## src/rtl/clock_gate_ctrl.sv

```systemverilog
// Clock gating controller for one compute unit.
// Watches unit activity, requests sleep after an idle window, drops the gating-cell
// enable once the unit acknowledges, and restores the clock when a request or an
// override arrives. Upstream requests are held off with ready until the clock is stable.
// Optional build macro: CLOCK_GATE_CTRL_STATS_EN adds a saturating count of gated cycles.
module clock_gate_ctrl #(
  parameter int unsigned IDLE_CYCLES = 16,
  parameter int unsigned WAKE_CYCLES = 2,
  parameter int unsigned CNT_WIDTH   = 8
) (
  input  logic        clk_i,
  input  logic        rst_i,
  input  logic        busy_i,
  input  logic        force_on_i,
  input  logic        req_valid_i,
  output logic        req_ready_o,
  input  logic        unit_ready_i,
  output logic        sleep_req_o,
  input  logic        sleep_ack_i,
  output logic        cg_en_o,
  output logic        gated_o
`ifdef CLOCK_GATE_CTRL_STATS_EN
  ,
  output logic [31:0] gated_cycles_o
`endif
);

  typedef enum logic [1:0] {StRun, StSleepReq, StGated, StWake} state_e;

  localparam logic [CNT_WIDTH-1:0] IdleMax  = CNT_WIDTH'(IDLE_CYCLES);
  localparam logic [CNT_WIDTH-1:0] WakeLast = CNT_WIDTH'(WAKE_CYCLES - 1);
  localparam logic [CNT_WIDTH-1:0] CntMax   = {CNT_WIDTH{1'b1}};

  state_e               state_q, state_d;
  logic [CNT_WIDTH-1:0] idle_q, idle_d;
  logic [CNT_WIDTH-1:0] wake_q, wake_d;
  logic                 cg_en_q, sleep_req_q, gated_q;
  logic                 active;

  assign active = busy_i | req_valid_i | force_on_i;

  // Next-state logic for the gating FSM and its idle/wake counters.
  always_comb begin
    state_d = state_q;
    idle_d  = idle_q;
    wake_d  = wake_q;
    unique case (state_q)
      StRun: begin
        if (active) begin
          idle_d = '0;
        end else if (idle_q >= IdleMax) begin
          // Only an idle cycle can start the sleep handshake, so a pending valid blocks it.
          state_d = StSleepReq;
          idle_d  = '0;
        end else if (idle_q != CntMax) begin
          idle_d = idle_q + 1'b1;
        end
      end
      StSleepReq: begin
        // Activity beats a same-cycle acknowledge.
        if (active) begin
          state_d = StRun;
          idle_d  = '0;
        end else if (sleep_ack_i) begin
          state_d = StGated;
        end
      end
      StGated: begin
        if (req_valid_i || force_on_i) begin
          state_d = StWake;
          wake_d  = '0;
        end
      end
      StWake: begin
        if (wake_q >= WakeLast) begin
          state_d = StRun;
        end else if (wake_q != CntMax) begin
          wake_d = wake_q + 1'b1;
        end
      end
      default: state_d = StRun;
    endcase
  end

  // State, counters and registered outputs; reset forces the unit clock on at once.
  always_ff @(posedge clk_i or posedge rst_i) begin
    if (rst_i) begin
      state_q     <= StRun;
      idle_q      <= '0;
      wake_q      <= '0;
      cg_en_q     <= 1'b1;
      sleep_req_q <= 1'b0;
      gated_q     <= 1'b0;
    end else begin
      state_q     <= state_d;
      idle_q      <= idle_d;
      wake_q      <= wake_d;
      cg_en_q     <= (state_d != StGated);
      sleep_req_q <= (state_d == StSleepReq);
      gated_q     <= (state_d == StGated);
    end
  end

  assign cg_en_o     = cg_en_q;
  assign sleep_req_o = sleep_req_q;
  assign gated_o     = gated_q;
  assign req_ready_o = unit_ready_i & (state_q == StRun);

`ifdef CLOCK_GATE_CTRL_STATS_EN
  logic [31:0] gated_cycles_q;

  // Saturating count of cycles spent gated; cleared only by reset.
  always_ff @(posedge clk_i or posedge rst_i) begin
    if (rst_i) begin
      gated_cycles_q <= '0;
    end else if (state_q == StGated && gated_cycles_q != 32'hFFFF_FFFF) begin
      gated_cycles_q <= gated_cycles_q + 32'd1;
    end
  end

  assign gated_cycles_o = gated_cycles_q;
`endif

endmodule

```

## config.mk

```make
export PLATFORM = ihp-sg13g2
export DESIGN_NAME = clock_gate_ctrl
export DESIGN_NICKNAME = d
export VERILOG_FILES = /design/src/rtl/clock_gate_ctrl.sv
export SDC_FILE = /design/constraint.sdc
export NUM_CORES = 1
export LEC_CHECK = 0
export BUFFER_PORTS_ARGS = -buffer_cell sg13g2_buf_1
export CORE_AREA = 24 24 87 90
export DETAILED_ROUTE_END_ITERATION = 10
export DIE_AREA = 0 0 111 114
export GPL_TIMING_DRIVEN = 0
export PLACE_DENSITY = 0.67
export SLEW_MARGIN = 15
export SYNTH_ARGS = -nofsm -noshare
export SYNTH_HDL_FRONTEND = slang
export SYNTH_SLANG_ARGS = --single-unit
```

## constraint.sdc

```tcl
create_clock -name clk_i -period 0.8 [get_ports clk_i]
set_input_delay 0.12 -clock clk_i [delete_from_list [all_inputs] [get_ports clk_i]]
set_output_delay 0.12 -clock clk_i [all_outputs]
set_load 0.1 [all_outputs]
```

==> out/results.ini, run 1 <==
[drt]
vias_per_cell=5.46
drt_iter0_drc=41
wirelength_um=2300
ant_nets=0
drc_errors=0
vias=595
first_pass_iters=3
wl_per_cell_um=21.1

[global_route]
antenna_found_initial=0
grt.total_usage_pct=2.98
grt_max_degree=9
grt_pass1_vias=661
overflow=0
grt_pass1_wl_um=3950

[floorplan]
fp.dieH_um=114
core_mm2=0.00380
start_util_pct=38.7
ioPinCount=11
dieArea_mm2=0.0127
num_tap_cells=0
rows=16
fp.dieW_um=111

[worst_setup_path]
cp-end-kind=register
crit_slowest_cell=dfrbpq_2
r2r_setup_slack_ns=-0.07
worstPathArrival_ns=0.94
crit_chain=buf_8 -> nor2b_2 -> nor2b_2 -> buf_8 -> nand3b_1 -> nor2_1
startpoint_type=register
cp_slowest_stage_delay_ns=0.20
critPathRequiredTime_ns=0.86
path_class=reg2reg
path_max_fanout=5

[final_layout]
fin_nets=115
layout-area-overhead-vs-synth_pct=21.3
final_common_cell=dfrbpq_1
stdcell_area_mm2=0.00179
final_cell_mix=dfrbpq_1 (16), buf_1 (14), inv_1 (11), buf_2 (11), nor2b_1 (9)
insertedDiodeCount=0
layout-drive-gt1-share_pct=23.9
final_util_pct=47.0
n_fill_cell=231

[synth]
syn-mean-instance-area_um2=18.6
synth_cell_types=22
synth-compound-area-share_pct=9.72
yosysSeqAreaShare_pct=59.9
synth_nets=86
yosys-top-cells-area=dfrbpq_1 (60%), nor2b_1 (6.2%), o21ai_1 (4.9%)
netlist_area_mm2=0.00147
synth_xor_area_share_pct=0
synth_comb_area_leader=simple AND/OR/NAND/NOR gates
yosysTopAreaCellShare_pct=59.9
postSynthCellCount=79
yosys.area_share.simple_pct=24.0
synthMuxAreaShare_pct=0
yosysWarnings=1
synth_top_area_cell=dfrbpq_1
synth-seq-cells=18

[outcome]
violations=negative setup slack
status=finished, violations left

[timing]
postLayoutSetupSlackWorst_ns=-0.0728
skew_ns=0.00824
timing.final.crit_share_pct=109
final.min_clock_period_ns=0.873
timing.fmax_mhz=1150
relSlewSlack_pct=91.4
worst_pin_slew_ns=0.216
setup_viol=11
holdWs_ns=0.174
drv_fanout=0
slew_violations=0
rsz0062_at_grt=yes
finalHoldViolations=0

[placed_design]
placed_area_mm2=0.00159
io_buffers=10
gp_congestion=0.479
hpwlAfterDp_um=1640

[power]
cellLeakagePower_nw=134
irDropWorstVdd_uv=3690
pwr_density_cell_mw_per_mm2=892

[clock_tree]
cts.sinks=18
numCtsBuffers=5
cts-root-buf=buf_2
clockBufferDepth=2
htreeDepth=2
cts.clk_slew.worst_paths_ns=0.06
cts_tree=done
clk_latency_ns=0.19

[worst_hold_path]
min_path_type=in2reg

[run]
maxCapViolCount=0

-- per-stage QoR --
stage / instances / setup WS, ns / power (W) / TNS [ns]
after detailed placement: 94 / -0.300 / 0.00127 / -4.54
after CTS: 108 / -0.0622 / 0.00161 / -0.353
final: 109 / -0.0728 / 0.00159 / -0.414
after floorplan: 79 / -0.0679 / 0.00125 / -0.0679
after global placement: 89 / -0.0852 / 0.00127 / -0.322
after global routing: 109 / -0.145 / 0.00165 / -1.42
-- cells in the mapped netlist --
cell type  count
or2_2          1
and3_1         1
nand2_1        4
a22oi_1        2
o21ai_1        8
buf_16         1
inv_1          9
nor2b_1       10
nand3b_1       1
nor4_1         1
nor3_1         2
a21oi_1        4
nand4_1        3
nor3_2         1
nand3_1        2
a21o_1         1
dfrbpq_1      18
nand2b_1       1
and2_1         1
nor2_1         5
nor2b_2        2
nor4_2         1
-- final timing paths --
check                      cells after the start        start           to
max reg2reg                                    6   state_q[1]      cg_en_o
min reg2reg                                    1    wake_q[4]    wake_q[4]
min in group asynchronous                      2        rst_i    wake_q[0]
max in group asynchronous                      4        rst_i   state_q[0]
min                                            4  sleep_ack_i  sleep_req_o
max                                            6   state_q[1]      cg_en_o
-- report_power, final --
part           switching, W  internal, W
Sequential       0.00000180      0.00121
Clock              0.000190     0.000145
Combinational     0.0000343    0.0000175
Total              0.000226      0.00137
-- timing repair --
item                       in CTS  in global routing
setup endpoints to repair      22                 26
hold endpoints to repair        0                  0
pin swaps                       6                  5
hold buffers                    0                  0
resized for setup              17                  3
setup buffers                   7                  2
-- state kept, by name, summed over array words and instances, names as in the netlist --
signal	cells
cg_en_o	1
gated_o	1
idle_q	5
sleep_req_o	1
state_q	2
wake_q	8
-- cell families after synthesis --
family | Yosys count
flops | 18
compound gates | 15
buf+inv | 10
simple gates | 36
-- per-layer routing --
metal	GRT usage, %	wire length, µm	vias up
Metal1	-	-	337
Metal2	8.02	1260	256
Metal3	4.40	1030	2
Metal4	0	10	0
Metal5	0	0	-
-- cell type report --
class	instances	area (µm²)	area share, %
clock buffer	6	52.6	2.94
clock inverter	2	10.9	0.609
inverter	9	49.0	2.74
multi-input combinational	51	524	29.3
sequential	18	885	49.5
timing repair buffer	23	265	14.8
-- critical path, delay by kind of cell (launching register included) --
family	cells	cell delay, ns
and+or+nand+nor	4	0.38
buffers and inverters	2	0.16
DFF	1	0.20
Power figures use the tool's default switching activity.
==> run 2: changes to the inputs <==
SKIP_LAST_GASP = 1   (was unset)
==> run 2 against run 1 <==
The flow still finishes with violations (negative setup slack). Combinational power barely moved. Final cell count unchanged. Sequential power barely moved. Count of clock-buffer cells in the layout did not move. Critical endpoint unchanged. Largest power group unchanged. Highest routed layer unchanged.
==> out/results.ini, run 2 (synthesis results as in run 1) <==
[final_layout]
layout-area-overhead-vs-synth_pct=21.3
final_common_cell=dfrbpq_1
final_util_pct=47.0
layout-drive-gt1-share_pct=23.9
reg_top3=wake_q x8, idle_q x5, state_q x2
top_register=wake_q
insertedDiodeCount=0
largest_register_ffs=8
fin_nets=115
final_cell_mix=dfrbpq_1 (16), buf_1 (14), inv_1 (11), buf_2 (11), nor2b_1 (9)
layout.cells.non_filler=109

[placed_design]
hpwlAfterDp_um=1640
dp_slack_ns=-0.300
gp_congestion=0.479
dp.cells=94
io_buffers=10

[worst_hold_path]
min_path_cells=4
min_to=sleep_req_o
min_path_type=in2reg
worstHoldStart=sleep_ack_i

[clock_tree]
cts.clk_slew.worst_paths_ns=0.06
htreeDepth=2
clk_latency_ns=0.19
cts-hold-fix-buffers=0
cts.sinks=18
cts_tree=done
clockBufferDepth=2
cts-root-buf=buf_2
numCtsBuffers=5

[run]
maxCapViolCount=0

[global_route]
use_metal3_pct=4.40
grt_max_degree=9
use_metal2_pct=8.02
antenna_found_initial=0
grt.total_usage_pct=2.98
grt.metal4_usage_pct=0
grt_pass1_vias=661
grt-busiest-layer=Metal2
grt_pass1_wl_um=3950
overflow=0

[drt]
wirelength_um=2290
ant_nets=0
first_pass_iters=3
wl_per_cell_um=21.0
drc_errors=0
vias_per_cell=5.48
vias=597
drt_iter0_drc=45

[floorplan]
start_util_pct=38.7
core_mm2=0.00380
fp.dieH_um=114
ioPinCount=11
fp.dieW_um=111
dieArea_mm2=0.0127
num_tap_cells=0
rows=16

[worst_setup_path]
r2r_setup_slack_ns=-0.07
path_max_fanout=5
path_class=reg2reg
startpoint_type=register
reg2reg_from=state_q[1]
critPathRequiredTime_ns=0.86
regToRegEndpoint=cg_en_o
worstPathArrival_ns=0.94
ff2ff_path_depth=6
cp-end-kind=register
startpoint=state_q[1]

[power]
irDropWorstVdd_uv=3690
pwr_density_cell_mw_per_mm2=892
cellLeakagePower_nw=134

[timing]
drv_fanout=0
final.setup.tns_ns=-0.411
holdWs_ns=0.174
timing.fmax_mhz=1150
final.min_clock_period_ns=0.873
rsz0062_at_grt=yes
relSlewSlack_pct=91.4
finalHoldViolations=0
postLayoutSetupSlackWorst_ns=-0.0728
setup_viol=11
skew_ns=0.00824
slew_violations=0
worst_pin_slew_ns=0.216
timing.final.crit_share_pct=109

[outcome]
status=finished, violations left
violations=negative setup slack

run 2: cell type report:
| type | count | area, µm² |
|---|---|---|
| Sequential cell | 18 | 885 |
| Timing Repair Buffer | 23 | 265 |
| Fill cell | 231 | 2020 |
| Clock inverter | 2 | 10.9 |
| Multi-Input combinational cell | 51 | 524 |
| Clock buffer | 6 | 52.6 |
| Inverter | 9 | 49.0 |
run 2: timing repair:
| item | CTS | global route |
|---|---|---|
| gates cloned | 0 | 0 |
| pin swaps | 6 | 4 |
| gates resized for setup | 17 | 3 |
| endpoints found under the setup margin | 22 | 26 |
| setup buffers | 7 | 2 |
run 2: routing by layer:
layer,wire (µm),share of wire [%]
Metal2,1260,55
Metal3,1030,45
Metal4,10,0.44
Metal5,0,0
run 2: metrics by stage:
step	total power [W]	cell area (µm²)
CTS	0.00161	1770
global route	0.00165	1790
detailed placement	0.00127	1590
global placement	0.00127	1560
floorplan	0.00125	1480
finish	0.00159	1790
run 2: power by group:
part           switching, W  internal, W  total [W]
registers        0.00000180      0.00121    0.00121
logic             0.0000344    0.0000173  0.0000517
clock network      0.000190     0.000145   0.000335
total              0.000226      0.00137    0.00159
run 2: worst max-delay path by stage:
stage               cells past startpoint          end
global placement                        4      cg_en_o
finish                                  6      cg_en_o
floorplan                               2  req_ready_o
CTS                                     6      cg_en_o
detailed placement                      7      cg_en_o
global route                            6      gated_o
run 2: critical path, cell delays in order (launching register included):
cell      delay, ns
dfrbpq_2       0.20
buf_8          0.08
nor2b_2        0.08
nor2b_2        0.09
buf_8          0.08
nand3b_1       0.13
nor2_1         0.08
==> run 3: changes to the inputs <==
REMOVE_ABC_BUFFERS = 1   (was unset)
==> run 3 against run 2 <==
Critical path depth rose by 1. Hold slack got worse by 0.0060 ns. Critical path type unchanged. Register-to-register slack got worse by 0.03 ns. Die area did not move. The run still ends with negative setup slack unresolved. Final cell count rose by 7.3%. Flip-flop and latch count did not move. Via count rose by 13%.
==> out/results.ini, run 3 (synthesis results as in run 1) <==
[outcome]
status=finished, violations left
violations=negative setup slack

[timing]
postLayoutSetupSlackWorst_ns=-0.106
timing.final.crit_share_pct=113
relSlewSlack_pct=90.7
drv_fanout=0
setup_viol=15
timing.fmax_mhz=1100
final.min_clock_period_ns=0.906
slew_violations=0
holdWs_ns=0.168
worst_pin_slew_ns=0.233
skew_ns=0.00550
finalHoldViolations=0
rsz0062_at_grt=yes

[final_layout]
layout-area-overhead-vs-synth_pct=24.3
insertedDiodeCount=0
n_fill_cell=235
final_common_cell=buf_1
reg_top3=wake_q x8, idle_q x5, state_q x2
stdcell_area_mm2=0.00183
fin_nets=124
top_register=wake_q
final_cell_mix=buf_1 (21), dfrbpq_1 (16), inv_1 (11), buf_2 (11), nor2b_1 (10)
largest_register_ffs=8
final_util_pct=48.1
layout-drive-gt1-share_pct=21.4

[drt]
wirelength_um=2430
drt_iter0_drc=40
ant_nets=0
wl_per_cell_um=20.8
first_pass_iters=4
drc_errors=0
vias=674
vias_per_cell=5.76

[clock_tree]
cts.clk_slew.worst_paths_ns=0.06
clockBufferDepth=2
htreeDepth=2
cts-root-buf=buf_2
clk_latency_ns=0.19
numCtsBuffers=5
cts.sinks=18
cts_tree=done

[power]
pwr_density_cell_mw_per_mm2=862
cellLeakagePower_nw=131
total_power_w=0.00158
irDropWorstVdd_uv=3450

[global_route]
grt_pass1_vias=682
grt.total_usage_pct=3.01
antenna_found_initial=0
overflow=0
grt_max_degree=9
grt_pass1_wl_um=4030

[worst_setup_path]
reg2reg_from=state_q[1]
cp_common_cell=buf_8
cp_slowest_stage_delay_ns=0.21
r2r_setup_slack_ns=-0.11
cp-end-kind=register
critPathRequiredTime_ns=0.88
startpoint=state_q[1]
path_max_fanout=6
worstPathArrival_ns=0.98
crit_slowest_cell=dfrbpq_2
startpoint_type=register
ff2ff_path_depth=7
path_class=reg2reg
crit_chain=buf_8 -> nor2b_2 -> nor2b_2 -> buf_8 -> buf_1 -> buf_8 -> nor2b_1
regToRegEndpoint=wake_q[4]

[placed_design]
io_buffers=10
gp_congestion=0.513
hpwlAfterDp_um=1650
placed_area_mm2=0.00154

[worst_hold_path]
min_to=sleep_req_o
min_path_cells=4
min_path_type=in2reg
worstHoldStart=sleep_ack_i

[run]
maxCapViolCount=0

[floorplan]
start_util_pct=38.7
ioPinCount=11
num_tap_cells=0
core_mm2=0.00380
fp.dieH_um=114
fp.dieW_um=111
rows=16
dieArea_mm2=0.0127

==> run 3: changes by cell type in the layout (fill, tap and decap cells not counted) <==
cell | before | now
a21oi_1 | 3 | 4
a21oi_2 | 1 | 0
buf_1 | 14 | 21
buf_16 | 1 | 0
buf_8 | 3 | 5
nor2b_1 | 9 | 10
nor2b_2 | 3 | 2
==> run 3: area by class of cell <==
type,instances,area [µm²],share of cell area [%]
Clock inverter,2,10.9,0.595
Sequential cell,18,885,48.4
Timing Repair Buffer,32,325,17.7
Inverter,9,49.0,2.68
Clock buffer,5,45.4,2.48
Multi-Input combinational cell,51,515,28.1
==> run 3: what timing repair did <==
action / CTS / global route
resized for setup: 20 / 4
gates cloned: 0 / 0
setup buffers: 11 / 6
endpoints found under the setup margin: 29 / 18
hold buffers: 0 / 0
pin swaps: 6 / 6
==> run 3: how the worst max path moves through the flow <==
stage                             end  slack [ns]  cells past startpoint
after CTS                     cg_en_o       -0.07                      6
after global placement        cg_en_o       -0.14                      4
after detailed placement      cg_en_o       -0.29                      6
after global routing          gated_o       -0.15                      6
final                       wake_q[4]       -0.11                      7
after floorplan           req_ready_o       -0.52                      1
==> run 3: layer usage <==
metal   wire, µm  vias up  track usage (%)  share of wire [%]
Metal1         -      356                -                  -
Metal2      1130      306             7.10                 46
Metal3      1210       12             5.03                 50
Metal4        91        0            0.193                3.7
Metal5         0        -                0                  0
==> run 3: through the flow <==
stage               TNS, ns  instances  worst slack, ns
finish               -0.873        117           -0.106
detailed placement    -4.29         93           -0.292
global placement     -0.841         88           -0.144
global route          -1.88        117           -0.152
CTS                  -0.458        111          -0.0726
floorplan            -0.562         78           -0.519
==> run 3: power breakdown <==
group | switching (W) | internal (W) | total, W
combinational | 0.0000350 | 0.0000175 | 0.0000526
sequential | 0.00000185 | 0.00121 | 0.00121
clock | 0.000187 | 0.000131 | 0.000319
total | 0.000224 | 0.00135 | 0.00158
==> run 3: worst max-delay path: cells and delay by family, from the launching register on <==
family / cells / cell delay (ns)
buf+inv: 4 / 0.33
simple gates: 3 / 0.26
flops: 1 / 0.21
